<file path="config.mk">
export PLATFORM = ihp-sg13g2
export DESIGN_NAME = multicycle_control
export DESIGN_NICKNAME = d
export VERILOG_FILES = /design/src/rtl/multicycle_control_pkg.sv /design/src/rtl/mem_wait_timer.sv /design/src/rtl/multicycle_control.sv
export SDC_FILE = /design/constraint.sdc
export NUM_CORES = 1
export LEC_CHECK = 0
export BUFFER_PORTS_ARGS = -buffer_cell sg13g2_buf_2
export CAP_MARGIN = 15
export CORE_AREA = 18 18 81 84
export CTS_CLUSTER_SIZE = 4
export DETAILED_ROUTE_END_ITERATION = 6
export DIE_AREA = 0 0 99 102
export GPL_TIMING_DRIVEN = 1
export PLACE_DENSITY = 0.76
export SKIP_CTS_REPAIR_TIMING = 1
export SLEW_MARGIN = 25
export SYNTH_ARGS = -nofsm -noshare
export SYNTH_HDL_FRONTEND = slang
export SYNTH_SLANG_ARGS = --single-unit
</file>
<file path="constraint.sdc">
create_clock -name clk -period 3.12 [get_ports clk]
set_input_delay 0.156 -clock clk [delete_from_list [all_inputs] [get_ports clk]]
set_output_delay 0.156 -clock clk [all_outputs]
set_load 0.05 [all_outputs]
</file>
<file path="src/rtl/multicycle_control_pkg.sv">
// Shared definitions for the multicycle MIPS-subset main control FSM.
// Holds opcode values, ALUOp codes, datapath select codes and the state
// encoding. The state encoding is visible on state_o, so it is fixed here.
package multicycle_control_pkg;

  // instruction[31:26] values understood by the control FSM
  localparam logic [5:0] OP_RTYPE = 6'b000000;
  localparam logic [5:0] OP_LW    = 6'b100011;
  localparam logic [5:0] OP_SW    = 6'b101011;
  localparam logic [5:0] OP_BEQ   = 6'b000100;
  localparam logic [5:0] OP_ADDI  = 6'b001000;
  localparam logic [5:0] OP_J     = 6'b000010;

  // ALUOp codes sent to the ALU control block
  localparam logic [2:0] ALUOP_FUNCT = 3'b000;
  localparam logic [2:0] ALUOP_ADD   = 3'b001;
  localparam logic [2:0] ALUOP_SUB   = 3'b010;

  // ALU B operand select
  localparam logic [1:0] ALUSRCB_RT    = 2'b00;
  localparam logic [1:0] ALUSRCB_FOUR  = 2'b01;
  localparam logic [1:0] ALUSRCB_IMM   = 2'b10;
  localparam logic [1:0] ALUSRCB_IMMSH = 2'b11;

  // PC source select
  localparam logic [1:0] PCSRC_ALU    = 2'b00;
  localparam logic [1:0] PCSRC_ALUOUT = 2'b01;
  localparam logic [1:0] PCSRC_JUMP   = 2'b10;

  typedef enum logic [3:0] {
    S_IDLE    = 4'd0,
    S_FETCH   = 4'd1,
    S_DECODE  = 4'd2,
    S_MEMADR  = 4'd3,
    S_MEMRD   = 4'd4,
    S_MEMWB   = 4'd5,
    S_MEMWR   = 4'd6,
    S_EXEC    = 4'd7,
    S_RTYPEWB = 4'd8,
    S_BRANCH  = 4'd9,
    S_ADDIEX  = 4'd10,
    S_ADDIWB  = 4'd11,
    S_JUMP    = 4'd12,
    S_TRAP    = 4'd13
  } state_t;

endpackage

</file>
<file path="src/rtl/mem_wait_timer.sv">
// Memory wait counter for the multicycle control FSM.
// Ports:
//   clk, reset : clock, asynchronous active-high reset
//   clear      : state is changing this cycle; counter returns to 0
//   inc        : FSM is in a memory state and mem_ready is low
//   timeout    : this waiting cycle is the TIMEOUT-th one in a row
// timeout is combinational so the FSM can branch to TRAP on the same edge
// that would otherwise have made the counter reach TIMEOUT.
module mem_wait_timer #(
  parameter int TIMEOUT = 15
) (
  input  logic clk,
  input  logic reset,
  input  logic clear,
  input  logic inc,
  output logic timeout
);

  localparam logic [7:0] LIMIT = 8'(TIMEOUT - 1);

  logic [7:0] count;

  always_ff @(posedge clk or posedge reset) begin
    if (reset) begin
      count <= 8'd0;
    end else if (clear) begin
      count <= 8'd0;
    end else if (inc) begin
      count <= count + 8'd1;
    end
  end

  // count holds the waiting cycles already completed; this cycle is the last
  // allowed one when it equals TIMEOUT-1. A mem_ready in this cycle drops inc,
  // so a completing access always wins over the timeout.
  assign timeout = inc && (count == LIMIT);

endmodule

</file>
<file path="src/rtl/multicycle_control.sv">
// Moore main control FSM for the multicycle MIPS-subset datapath.
// Sequences fetch/decode/execute/memory/writeback for R-type, lw, sw, beq,
// addi and j, drives every datapath select and write enable, and traps on
// illegal opcodes or a memory access that exceeds TIMEOUT waiting cycles.
// Ports:
//   clk, reset        : clock, asynchronous active-high reset
//   opcode            : IR[31:26], looked at in DECODE and MEMADR only
//   mem_ready         : memory handshake (see below)
//   PCWrite..PCSource : datapath controls
//   error             : high while in TRAP (held until reset)
//   state_o           : current state encoding
// Handshake: MemRead/MemWrite are held as a request for as long as the FSM
// sits in FETCH, MEMRD or MEMWR; the access completes in the cycle where
// mem_ready is 1, and the FSM leaves the state on the following edge.
module multicycle_control
  import multicycle_control_pkg::*;
#(
  parameter int TIMEOUT = 15
) (
  input  logic       clk,
  input  logic       reset,
  input  logic [5:0] opcode,
  input  logic       mem_ready,
  output logic       PCWrite,
  output logic       PCWriteCond,
  output logic       IorD,
  output logic       MemRead,
  output logic       MemWrite,
  output logic       IRWrite,
  output logic       MemtoReg,
  output logic       RegDst,
  output logic       RegWrite,
  output logic       ALUSrcA,
  output logic [1:0] ALUSrcB,
  output logic [2:0] ALUOp,
  output logic [1:0] PCSource,
  output logic       error,
  output logic [3:0] state_o
);

  state_t state, state_next;
  logic   waiting;
  logic   timeout;

  assign waiting = ((state == S_FETCH) || (state == S_MEMRD) || (state == S_MEMWR))
                   && !mem_ready;

  mem_wait_timer #(.TIMEOUT(TIMEOUT)) u_timer (
    .clk     (clk),
    .reset   (reset),
    .clear   (state_next != state),
    .inc     (waiting),
    .timeout (timeout)
  );

  always_ff @(posedge clk or posedge reset) begin
    if (reset) state <= S_IDLE;
    else       state <= state_next;
  end

  always_comb begin
    state_next = state;
    case (state)
      S_IDLE:   state_next = S_FETCH;
      S_FETCH:  if (mem_ready) state_next = S_DECODE;
                else if (timeout) state_next = S_TRAP;
      S_DECODE: begin
        case (opcode)
          OP_RTYPE:     state_next = S_EXEC;
          OP_LW, OP_SW: state_next = S_MEMADR;
          OP_BEQ:       state_next = S_BRANCH;
          OP_ADDI:      state_next = S_ADDIEX;
          OP_J:         state_next = S_JUMP;
          default:      state_next = S_TRAP;
        endcase
      end
      // Only lw/sw reach MEMADR and the IR is stable, so sw vs. not-sw suffices.
      S_MEMADR: state_next = (opcode == OP_SW) ? S_MEMWR : S_MEMRD;
      S_MEMRD:  if (mem_ready) state_next = S_MEMWB;
                else if (timeout) state_next = S_TRAP;
      S_MEMWR:  if (mem_ready) state_next = S_FETCH;
                else if (timeout) state_next = S_TRAP;
      S_EXEC:   state_next = S_RTYPEWB;
      S_ADDIEX: state_next = S_ADDIWB;
      S_MEMWB, S_RTYPEWB, S_BRANCH, S_ADDIWB, S_JUMP: state_next = S_FETCH;
      S_TRAP:   state_next = S_TRAP;
      default:  state_next = S_TRAP;
    endcase
  end

  always_comb begin
    PCWrite     = 1'b0;
    PCWriteCond = 1'b0;
    IorD        = 1'b0;
    MemRead     = 1'b0;
    MemWrite    = 1'b0;
    IRWrite     = 1'b0;
    MemtoReg    = 1'b0;
    RegDst      = 1'b0;
    RegWrite    = 1'b0;
    ALUSrcA     = 1'b0;
    ALUSrcB     = ALUSRCB_RT;
    ALUOp       = ALUOP_FUNCT;
    PCSource    = PCSRC_ALU;
    case (state)
      S_FETCH: begin
        MemRead = 1'b1;
        ALUSrcB = ALUSRCB_FOUR;
        ALUOp   = ALUOP_ADD;
        // PC+4 and the IR load only commit once the fetch has completed.
        IRWrite = mem_ready;
        PCWrite = mem_ready;
      end
      S_DECODE: begin
        ALUSrcB = ALUSRCB_IMMSH;
        ALUOp   = ALUOP_ADD;
      end
      S_MEMADR, S_ADDIEX: begin
        ALUSrcA = 1'b1;
        ALUSrcB = ALUSRCB_IMM;
        ALUOp   = ALUOP_ADD;
      end
      S_MEMRD: begin
        MemRead = 1'b1;
        IorD    = 1'b1;
      end
      S_MEMWB: begin
        RegWrite = 1'b1;
        MemtoReg = 1'b1;
      end
      S_MEMWR: begin
        MemWrite = 1'b1;
        IorD     = 1'b1;
      end
      S_EXEC: begin
        ALUSrcA = 1'b1;
        ALUOp   = ALUOP_FUNCT;
      end
      S_RTYPEWB: begin
        RegWrite = 1'b1;
        RegDst   = 1'b1;
      end
      S_BRANCH: begin
        ALUSrcA     = 1'b1;
        ALUOp       = ALUOP_SUB;
        PCWriteCond = 1'b1;
        PCSource    = PCSRC_ALUOUT;
      end
      S_ADDIWB: RegWrite = 1'b1;
      S_JUMP: begin
        PCWrite  = 1'b1;
        PCSource = PCSRC_JUMP;
      end
      default: ;
    endcase
  end

  // TRAP is only left through reset, so error is sticky without extra state.
  assign error   = (state == S_TRAP);
  assign state_o = state;

endmodule

</file>
Word level (Yosys, flattened, before mapping) --
Cells that the tools add are included.
Storage, ports and cells: logic and storage cells 61, output and inout bits 22, register bits after elaboration 12
Cells by class: add/subtract/negate cells 1, multiplexer cells 22, reductions and logical operators 16, equality and inequality tests 20
Operators by type and width (number):
- 4-bit one-hot mux with 8 select lines | 1
- 4-bit == test (second input constant) | 6
- 4-bit one-hot mux with 5 select lines | 1
- 4-bit by 3-bit == test with 1-bit output (second input constant) | 4
- 4-bit two-way mux | 4
- 8-bit two-way mux | 2
- 6-bit == test (second input constant) | 2
- 1-bit two-way mux | 9
- 8-bit by 1-bit adder with 8-bit output (second input constant) | 1
- 4-bit by 2-bit == test with 1-bit output (second input constant) | 2
- 8-bit by 4-bit == test with 1-bit output (second input constant) | 1
- 2-bit one-hot mux with 2 select lines | 2
- 2-bit OR reduction | 4
- 4-bit OR reduction | 2
- 6-bit by 2-bit == test with 1-bit output (second input constant) | 1
- 6-bit by 3-bit == test with 1-bit output (second input constant) | 1
- 6-bit by 4-bit == test with 1-bit output (second input constant) | 1
- 6-bit logical NOT | 1
- 2-bit one-hot mux with 3 select lines | 1
- 6-bit OR reduction | 1
- 4-bit by 1-bit == test with 1-bit output (second input constant) | 1
- 4-bit logical NOT | 1
- 4-bit inequality test | 1
- 3-bit OR reduction | 1
- other kinds (6) | 8

Logic depth before layout (Yosys ltp) --
Gate-level depths: netlist of the first run.
word-level depth 10, mapped depth 8

Modules after synthesis --
Synthesis of the first run repeated with hierarchy kept, for this count alone.
Second synthesis, totals: cells, all modules 151, area total of the unflattened synthesis 1997.6 sq um
Modules (own cells, without submodules):
- multicycle_control | area each 1253.7 sq um, sequential area each 196.0 sq um, cells each 108, instances 1
- mem_wait_timer | area each 743.9 sq um, sequential area each 391.9 sq um, cells each 43, instances 1

Least setup slack after synthesis of the first run --
OpenSTA, ideal clock, no wires.
path type register to output, start point reg state[3], in the netlist state_o[3], end point out PCWrite, required time 2.964 ns, path slack 1.336 ns, data arrival time 1.628 ns, buffers on the path 1, cell stages (with the launch flop) 7, path through dfrbpq_1 -> or2_1 -> buf_1 -> nor4_1 -> a21o_1 -> nor3_1 -> or2_1
Between the ends: longest elaborated chain between the ends 2, elaborated cells between the ends (all ways) 3, classes of those cells eq/ne: 2; mux: 1
Ends and longest elaborated chain:
- from (decl) | RTL line multicycle_control.sv:41 | state_t state, state_next;
- from (signal assigned) | RTL line multicycle_control.sv:58 | else state <= state_next;
- 4-bit == test or 4-bit by 1-bit == test with 1-bit output (tied branches) | RTL line multicycle_control.sv:105 | case (state)
- 1-bit one-hot mux with 2 select lines (*) | RTL line multicycle_control.sv:105
- to (decl) | RTL line multicycle_control.sv:24 | output logic PCWrite,
Every way passes the cells marked *; elsewhere a longest branch is shown, timed or not.

Final worst setup path of the first run --
start point reg state[2], in the netlist state_o[2], end point out PCWrite
Same word-level chain as after synthesis.

==> flow_summary.ini, run 1 <==
[status]
run_status = complete, no violations

[grt]
grt_pass1_wl_um = 6920
grt_pass1_vias = 1101
grt.overflow.total = 0
grt_max_degree = 9
track_usage_pct = 6.18
antenna_found_initial = 0

[sta]
setup_viol = 0
fmax_mhz = 572
worst_pin_slew_ns = 0.333
holdWs_ns = 0.317
slew_violations = 0
hold_viol_final = 0
min_period_ns = 1.75
slew_headroom_pct = 86.7
clock_skew_ns = 0.00540
drv_fanout = 0
grt_setup_unrepaired = no
min_period_over_period_pct = 56.0
final.setup.tns_ns = 0

[yosys]
syn_avg_cell_area_um2 = 12.6
yosysSeqAreaShare_pct = 29.5
ys.warnings.count = 1
synth_cell_type_count = 31
synthesis.area_um2 = 2000
syn-num-nets = 167
netlist_instances = 158
ys_ff_latch = 12

[placed_design]
port_buffers = 29
routabilityCongestion = 0.528
place_inst = 184
dp_hpwl_um = 3580
placed_area_um2 = 2200

[critical_path]
path_buf_inv = 2
arrival_ns = 1.59
crit_family = simple AND/OR/NAND/NOR gates
start_kind = flip-flop
cp_slowest_stage_delay_ns = 0.33
required_ns = 2.96
r2r_slack_ns = 1.50
critPathCaptureType = output pin
regToRegStartpoint = state_o[2]$_DFF_PP0_
cp_num_cells = 7
reg2reg_depth = 8
path_class = flip-flop to output pin
path_common_cell = or2_1
r2r_end = u_timer.count[2]$_DFFE_PP0P_
path_cells = buf_1, or2_1, nor4_1, a21o_1, nor3_1, or2_1, buf_2
path_max_fanout = 8
critPathSlowestCell = nor4_1

[finish]
antenna_cells = 0
fillCellCount = 251
post_layout_nonfiller_instances = 187
final_cell_area_um2 = 2230
syn_to_final_growth_pct = 11.8
final_net_count = 198
drive_gt1_share_pct = 18.2

[floorplanning]
n_tap_cell = 0
die-area_um2 = 10100
initial_core_util_pct = 49.8
coreArea_um2 = 4010
num_rows = 17
ioPinCount = 31
dieWidth_um = 99
die_h_um = 102

[clock_network]
numCtsBuffers = 3
cts_tree = done
clockBufferDepth = 2
path_clk_slew_ns = 0.07
cts.sinks = 12
cts_root_buf = buf_2
cts.htree.levels = 1
clock_latency_ns = 0.17

[power]
p_leak_nw = 118
powerDensity_nw_per_um2 = 120
clkPwrFrac_pct = 19.2
ir_worst_vdd_v = 0.000633
p_switching_w = 0.0000422
p_comb_share_pct = 5.8
sw_frac_of_total_pct = 15.7
p_seq_share_pct = 75.0
intPower_w = 0.000226

[detailed_routing]
firstDrtPassIters = 4
vias = 1161
wl_per_cell_um = 23.0
drt_iter0_drc = 95
avgViaCountPerCell = 6.21
route.detailed.drc = 0
wl_um = 4300
antenna_left = 0

[min_path]
hp-class = primary input to asynchronous set/reset pin

[flow_run]
drv_cap = 0
flip-flops by register name, summed over array words and instances (netlist names):
register       count
u_timer.count      8
state_o            4
stage by stage:
| stage | util (%) | setup slack (ns) | total power, W |
|---|---|---|---|
| 4_1_cts | 55.7 | 1.37 | 0.000270 |
| 3_3_place_gp | 55.0 | 1.64 | 0.000221 |
| 3_5_place_dp | 55.0 | 1.55 | 0.000221 |
| 2_1_floorplan | - | 1.34 | 0.000214 |
| 6_report | 55.7 | 1.37 | 0.000269 |
| 5_1_grt | 55.7 | 1.27 | 0.000276 |
power by group through the flow:
stage	clock, W	combinational, W	sequential [W]
after floorplan	0	0.00000818	0.000205
after global placement	0	0.0000150	0.000206
after detailed placement	0	0.0000154	0.000206
after CTS	0.0000530	0.0000155	0.000201
after global routing	0.0000582	0.0000170	0.000201
final	0.0000516	0.0000155	0.000201
cell usage in the layout, fill, tap and decap left out, drive strengths merged, types with 3 or more instances in the layout:
cell type,instances
xnor2,5
inv,8
buf,41
a221oi,4
dfrbpq,12
nand2b,8
a22oi,3
or2,5
and2,4
nor3,15
nand4,4
nor2,21
o21ai,15
a21o,3
nand3,3
a21oi,9
xor2,5
nor2b,4
nand2,7
per-layer routing:
metal | vias up | GRT usage [%] | wire [um]
Metal5 | - | 0 | 0
Metal4 | 0 | 0.235 | 268
Metal3 | 49 | 8.32 | 1640
Metal2 | 500 | 17.1 | 2390
Metal1 | 612 | - | -
area by class of cell:
type	count	area (um^2)	area share (%)
Tie cell	1	7.26	0.325
Sequential cell	12	588	26.3
Timing Repair Buffer	38	328	14.7
Inverter	8	43.5	1.95
Clock buffer	3	27.2	1.22
Multi-Input combinational cell	125	1240	55.4
cells in the mapped netlist, drive strengths merged:
| library cell | n | area share (%) |
|---|---|---|
| or3 | 2 | 1.3 |
| or2 | 5 | 2.3 |
| and2 | 4 | 1.8 |
| a22oi | 3 | 1.6 |
| a21oi | 9 | 4.1 |
| tielo | 1 | 0.36 |
| nand2b | 8 | 3.9 |
| nor2b | 4 | 1.8 |
| nand2 | 7 | 2.5 |
| buf | 12 | 6.0 |
| nand4 | 4 | 2.2 |
| or4 | 1 | 0.73 |
| a221oi | 4 | 2.9 |
| nor4 | 2 | 1.1 |
| o21ai | 15 | 6.8 |
| nor3 | 15 | 6.8 |
| xnor2 | 5 | 3.6 |
| nor2 | 21 | 7.6 |
| nand3 | 3 | 1.4 |
| xor2 | 5 | 3.6 |
| inv | 8 | 2.2 |
| dfrbpq | 12 | 29 |
| mux2 | 2 | 1.9 |
| and4 | 1 | 0.73 |
| a21o | 3 | 1.9 |
| and3 | 2 | 1.3 |
cells by family after synthesis:
| logic type | synth area share [%] |
|---|---|
| multiplexers | 1.91 |
| flip-flops | 29.5 |
| other | 0.364 |
| buffers and inverters | 8.18 |
| XOR/XNOR | 7.27 |
| AO/OA/AOI/OAI | 17.4 |
| AND/OR/NAND/NOR | 35.5 |
worst max path at each step:
stage                               startpoint                            to  slack, ns
final                     state_o[2]$_DFF_PP0_                       PCWrite       1.37
after detailed placement  state_o[2]$_DFF_PP0_  u_timer.count[2]$_DFFE_PP0P_       1.55
after global routing      state_o[2]$_DFF_PP0_                       PCWrite       1.27
after global placement    state_o[2]$_DFF_PP0_  u_timer.count[2]$_DFFE_PP0P_       1.64
after CTS                 state_o[2]$_DFF_PP0_                       PCWrite       1.37
after floorplan           state_o[3]$_DFF_PP0_                       PCWrite       1.34
(Power assumes the default switching activity.)
==> run 2: changes to the inputs <==
clock period = 1.7 ns   (was 3.12 ns; I/O delays follow)
==> run 2 against run 1 <==
Effect of this change:
- sequential power rose by 84%
- global-route usage rose by 0.17 points
- design area rose by 0.73%
- non-clock buffer count rose by 1
- via count rose by 2.5%
- routed wire length rose by 3.2%
==> flow_summary.ini, run 2 (synthesized netlist as in run 1, its figures left out) <==
[detailed_routing]
drt_iter0_drc = 126
wl_per_cell_um = 23.6
firstDrtPassIters = 4
route.detailed.drc = 0
vias = 1190
antenna_left = 0
wl_um = 4440
avgViaCountPerCell = 6.33

[power]
powerDensity_nw_per_um2 = 219
ir_worst_vdd_v = 0.00130
p_leak_nw = 117
intPower_w = 0.000416
p_seq_share_pct = 75.3
sw_frac_of_total_pct = 15.4
p_comb_share_pct = 5.8
clkPwrFrac_pct = 18.8
p_switching_w = 0.0000757

[sta]
fmax_mhz = 675
setup_viol = 0
clock_skew_ns = 0.00286
slew_violations = 0
slew_headroom_pct = 87.8
final.setup.tns_ns = 0
hold_viol_final = 0
grt_setup_unrepaired = no
min_period_ns = 1.48
min_period_over_period_pct = 87.2
worst_pin_slew_ns = 0.305
drv_fanout = 0

[critical_path]
path_class = flip-flop to output pin
critPathCaptureType = output pin
path_cells = nand2b_1, nor4_1, a21o_1, nor3_2, or2_1, buf_2
required_ns = 1.62
critPathSlowestCell = nor4_1
path_max_fanout = 8
crit_family = simple AND/OR/NAND/NOR gates
path_buf_inv = 1
arrival_ns = 1.40
start_kind = flip-flop
cp_slowest_stage_delay_ns = 0.32

[grt]
grt_pass1_wl_um = 7350
grt_pass1_vias = 1179
track_usage_pct = 6.35
grt_max_degree = 9
antenna_found_initial = 0
grt.overflow.total = 0

[clock_network]
cts.htree.levels = 1
cts.sinks = 12
numCtsBuffers = 3
cts_root_buf = buf_2
clockBufferDepth = 2
clock_latency_ns = 0.17
cts_tree = done
path_clk_slew_ns = 0.07

[floorplanning]
die_h_um = 102
dieWidth_um = 99
num_rows = 17
n_tap_cell = 0
die-area_um2 = 10100
initial_core_util_pct = 49.8
coreArea_um2 = 4010
ioPinCount = 31

[finish]
post_layout_nonfiller_instances = 188
fillCellCount = 251
multi_input_area_um2 = 1240
final_net_count = 199
drive_gt1_share_pct = 19.1
final_cell_area_um2 = 2250
largest_reg_flops = 8
final_common_cell = buf_2
antenna_cells = 0
register_area_um2 = 588
syn_to_final_growth_pct = 12.6
final_cell_mix = 33 x buf_2, 21 x nor2_1, 15 x o21ai_1
top_register = u_timer.count

[placed_design]
port_buffers = 29
dp_hpwl_um = 3640
place_inst = 185
placed_area_um2 = 2220
routabilityCongestion = 0.569

[min_path]
hp-class = primary input to asynchronous set/reset pin

[flow_run]
drv_cap = 0

[status]
run_status = complete, no violations
==> run 2: power by group through the flow <==
| stage | registers (W) | logic [W] | clock network [W] |
|---|---|---|---|
| after floorplan | 0.000377 | 0.0000150 | 0 |
| after global placement | 0.000377 | 0.0000275 | 0 |
| after detailed placement | 0.000377 | 0.0000284 | 0 |
| after CTS | 0.000370 | 0.0000285 | 0.0000956 |
| after global routing | 0.000369 | 0.0000313 | 0.000104 |
| final | 0.000370 | 0.0000287 | 0.0000926 |
==> run 2: metal layers <==
layer	track usage, %	up-vias	routed length [um]
Metal4	0	2	152
Metal3	9.14	39	1870
Metal1	-	614	-
Metal5	0	-	8
Metal2	17.1	535	2400
==> run 2: cell type report <==
cell class	count	share of cell area, %
multi-input combinational	125	55.4
sequential	12	26.2
timing repair buffer	39	15.0
inverter	8	1.94
clock buffer	3	1.21
tie	1	0.323
==> run 2: worst paths after layout <==
check	endpoint	slack [ns]	depth (start not counted)	startpoint
hold / removal	u_timer.count[3]$_DFFE_PP0P_	0.20	2	reset
setup / recovery	PCWrite	0.22	6	state_o[1]$_DFF_PP0_
min in group clk	state_o[1]$_DFF_PP0_	0.26	4	mem_ready
max in group asynchronous	state_o[2]$_DFF_PP0_	1.20	3	reset
hold reg to reg	u_timer.count[0]$_DFFE_PP0P_	0.33	2	u_timer.count[0]$_DFFE_PP0P_
setup reg to reg	u_timer.count[2]$_DFFE_PP0P_	0.30	7	state_o[2]$_DFF_PP0_
==> run 2: through the flow <==
| step | setup slack, ns | hold slack (ns) | util, % | total power, W |
|---|---|---|---|---|
| final | 0.218 | 0.198 | 56.1 | 0.000492 |
| after global routing | 0.0840 | 0.197 | 56.1 | 0.000505 |
| after floorplan | 0.147 | 0.282 | - | 0.000392 |
| after CTS | 0.226 | 0.196 | 56.1 | 0.000494 |
| after global placement | 0.396 | 0.304 | 55.4 | 0.000405 |
| after detailed placement | 0.329 | 0.309 | 55.4 | 0.000406 |
==> run 3: changes to the inputs <==
==> constraint.sdc (replaced) <==
create_clock -name clk -period 1.7 [get_ports clk]
set_input_delay 0.085 -clock clk [delete_from_list [all_inputs] [get_ports clk]]
set_output_delay 0.085 -clock clk [all_outputs]
set_load 0.02 [all_outputs]
==> run 3 against run 2 <==
Effect of this change:
- global-route usage is 0.11 points lower
- worst hold slack better by 0.024 ns
- routed wire length is 2.2% lower
- sequential power hardly changed
- count of clock-buffer cells in the layout stayed put
- flip-flop and latch count stayed put
- clock skew hardly changed
- utilization is 0.41 points lower
- die area stayed put
- first-iteration DRC count is 12% lower
- total power is 0.21% lower
==> flow_summary.ini, run 3 (synthesized netlist as in run 1, its figures left out) <==
[critical_path]
regToRegStartpoint = state_o[0]$_DFF_PP0_
path_class = flip-flop to output pin
start_kind = flip-flop
arrival_ns = 1.45
path_max_fanout = 8
required_ns = 1.62
critPathCaptureType = output pin
crit_start = state_o[0]$_DFF_PP0_

[flow_run]
drv_cap = 0

[grt]
track_usage_pct = 6.24
grt_pass1_vias = 1169
grt_max_degree = 9
antenna_found_initial = 0
grt_pass1_wl_um = 7170
grt.overflow.total = 0

[finish]
drive_gt1_share_pct = 18.2
final_core_utilization_pct = 55.7
final_cell_mix = 32 x buf_2, 21 x nor2_1, 15 x o21ai_1, 15 x nor3_1, 12 x dfrbpq_1
fillCellCount = 245
final_cell_area_um2 = 2230
top_register = u_timer.count
final_net_count = 198
antenna_cells = 0
syn_to_final_growth_pct = 11.8
final_common_cell = buf_2
largest_reg_flops = 8
post_layout_nonfiller_instances = 187

[sta]
setup_viol = 0
fmax_mhz = 651
slew_violations = 0
final.setup.tns_ns = 0
min_period_ns = 1.54
holdWs_ns = 0.222
clock_skew_ns = 0.00244
hold_viol_final = 0
worst_pin_slew_ns = 0.291
slew_headroom_pct = 88.4
min_period_over_period_pct = 90.4
drv_fanout = 0
grt_setup_unrepaired = no

[power]
p_seq_share_pct = 75.5
p_comb_share_pct = 5.5
intPower_w = 0.000416
ir_worst_vdd_v = 0.000908
clkPwrFrac_pct = 19.0
sw_frac_of_total_pct = 15.2
powerDensity_nw_per_um2 = 220
p_leak_nw = 118
p_switching_w = 0.0000746

[detailed_routing]
drt_iter0_drc = 111
route.detailed.drc = 0
avgViaCountPerCell = 6.37
vias = 1191
wl_per_cell_um = 23.2
firstDrtPassIters = 4
antenna_left = 0
wl_um = 4340

[placed_design]
place_inst = 184
port_buffers = 29
routabilityCongestion = 0.529
placed_area_um2 = 2200
dp_hpwl_um = 3490

[clock_network]
cts_root_buf = buf_2
cts.htree.levels = 1
path_clk_slew_ns = 0.07
numCtsBuffers = 3
clock_latency_ns = 0.17
clockBufferDepth = 2
cts_tree = done
cts.sinks = 12

[floorplanning]
n_tap_cell = 0
coreArea_um2 = 4010
die-area_um2 = 10100
dieWidth_um = 99
initial_core_util_pct = 49.8
ioPinCount = 31
die_h_um = 102
num_rows = 17

[status]
run_status = complete, no violations

[min_path]
hp-class = primary input to asynchronous set/reset pin
[run 3: stage by stage]
stage / total power (W) / worst slack [ns]
6_report: 0.000491 / 0.164
5_1_grt: 0.000503 / 0.0150
4_1_cts: 0.000491 / 0.171
3_5_place_dp: 0.000404 / 0.251
3_3_place_gp: 0.000403 / 0.289
2_1_floorplan: 0.000391 / 0.505
[run 3: metal layers]
metal / wire length (um) / global-route usage [%] / up-vias
Metal1: - / - / 609
Metal2: 2510 / 17.3 / 534
Metal3: 1610 / 8.55 / 48
Metal5: 0 / 0 / -
Metal4: 213 / 0 / 0
[run 3: critical path, cell delays in order, from the launching register on]
cell	delay, ns
dfrbpq_1	0.24
buf_1	0.16
buf_1	0.20
a21oi_1	0.06
nand2b_1	0.14
a21o_1	0.15
nor3_1	0.13
or2_1	0.11
buf_2	0.10
[run 3: area by class of cell]
type                       instances  area (um^2)  share of cell area [%]
inverter                           8         43.5                    1.95
clock buffer                       3         27.2                    1.22
tie                                1         7.26                   0.325
multi-input combinational        125         1240                    55.4
timing repair buffer              38          328                    14.7
sequential                        12          588                    26.3
[run 3: worst paths after layout]
path                                                endpoint  slack (ns)  depth (start not counted)
worst max-delay path                                 PCWrite        0.16                          8
min in group clk                        state_o[1]$_DFF_PP0_        0.26                          4
max in group asynchronous               state_o[2]$_DFF_PP0_        1.21                          3
worst min register to register  u_timer.count[0]$_DFFE_PP0P_        0.32                          2
worst min-delay path                    state_o[1]$_DFF_PP0_        0.22                          2
worst max register to register  u_timer.count[7]$_DFFE_PP0P_        0.21                          8
[run 3: power by group through the flow]
stage / combinational, W / sequential (W) / clock [W]
6_report: 0.0000269 / 0.000370 / 0.0000934
5_1_grt: 0.0000298 / 0.000369 / 0.000103
4_1_cts: 0.0000267 / 0.000370 / 0.0000940
3_5_place_dp: 0.0000266 / 0.000377 / 0
3_3_place_gp: 0.0000259 / 0.000377 / 0
2_1_floorplan: 0.0000137 / 0.000377 / 0
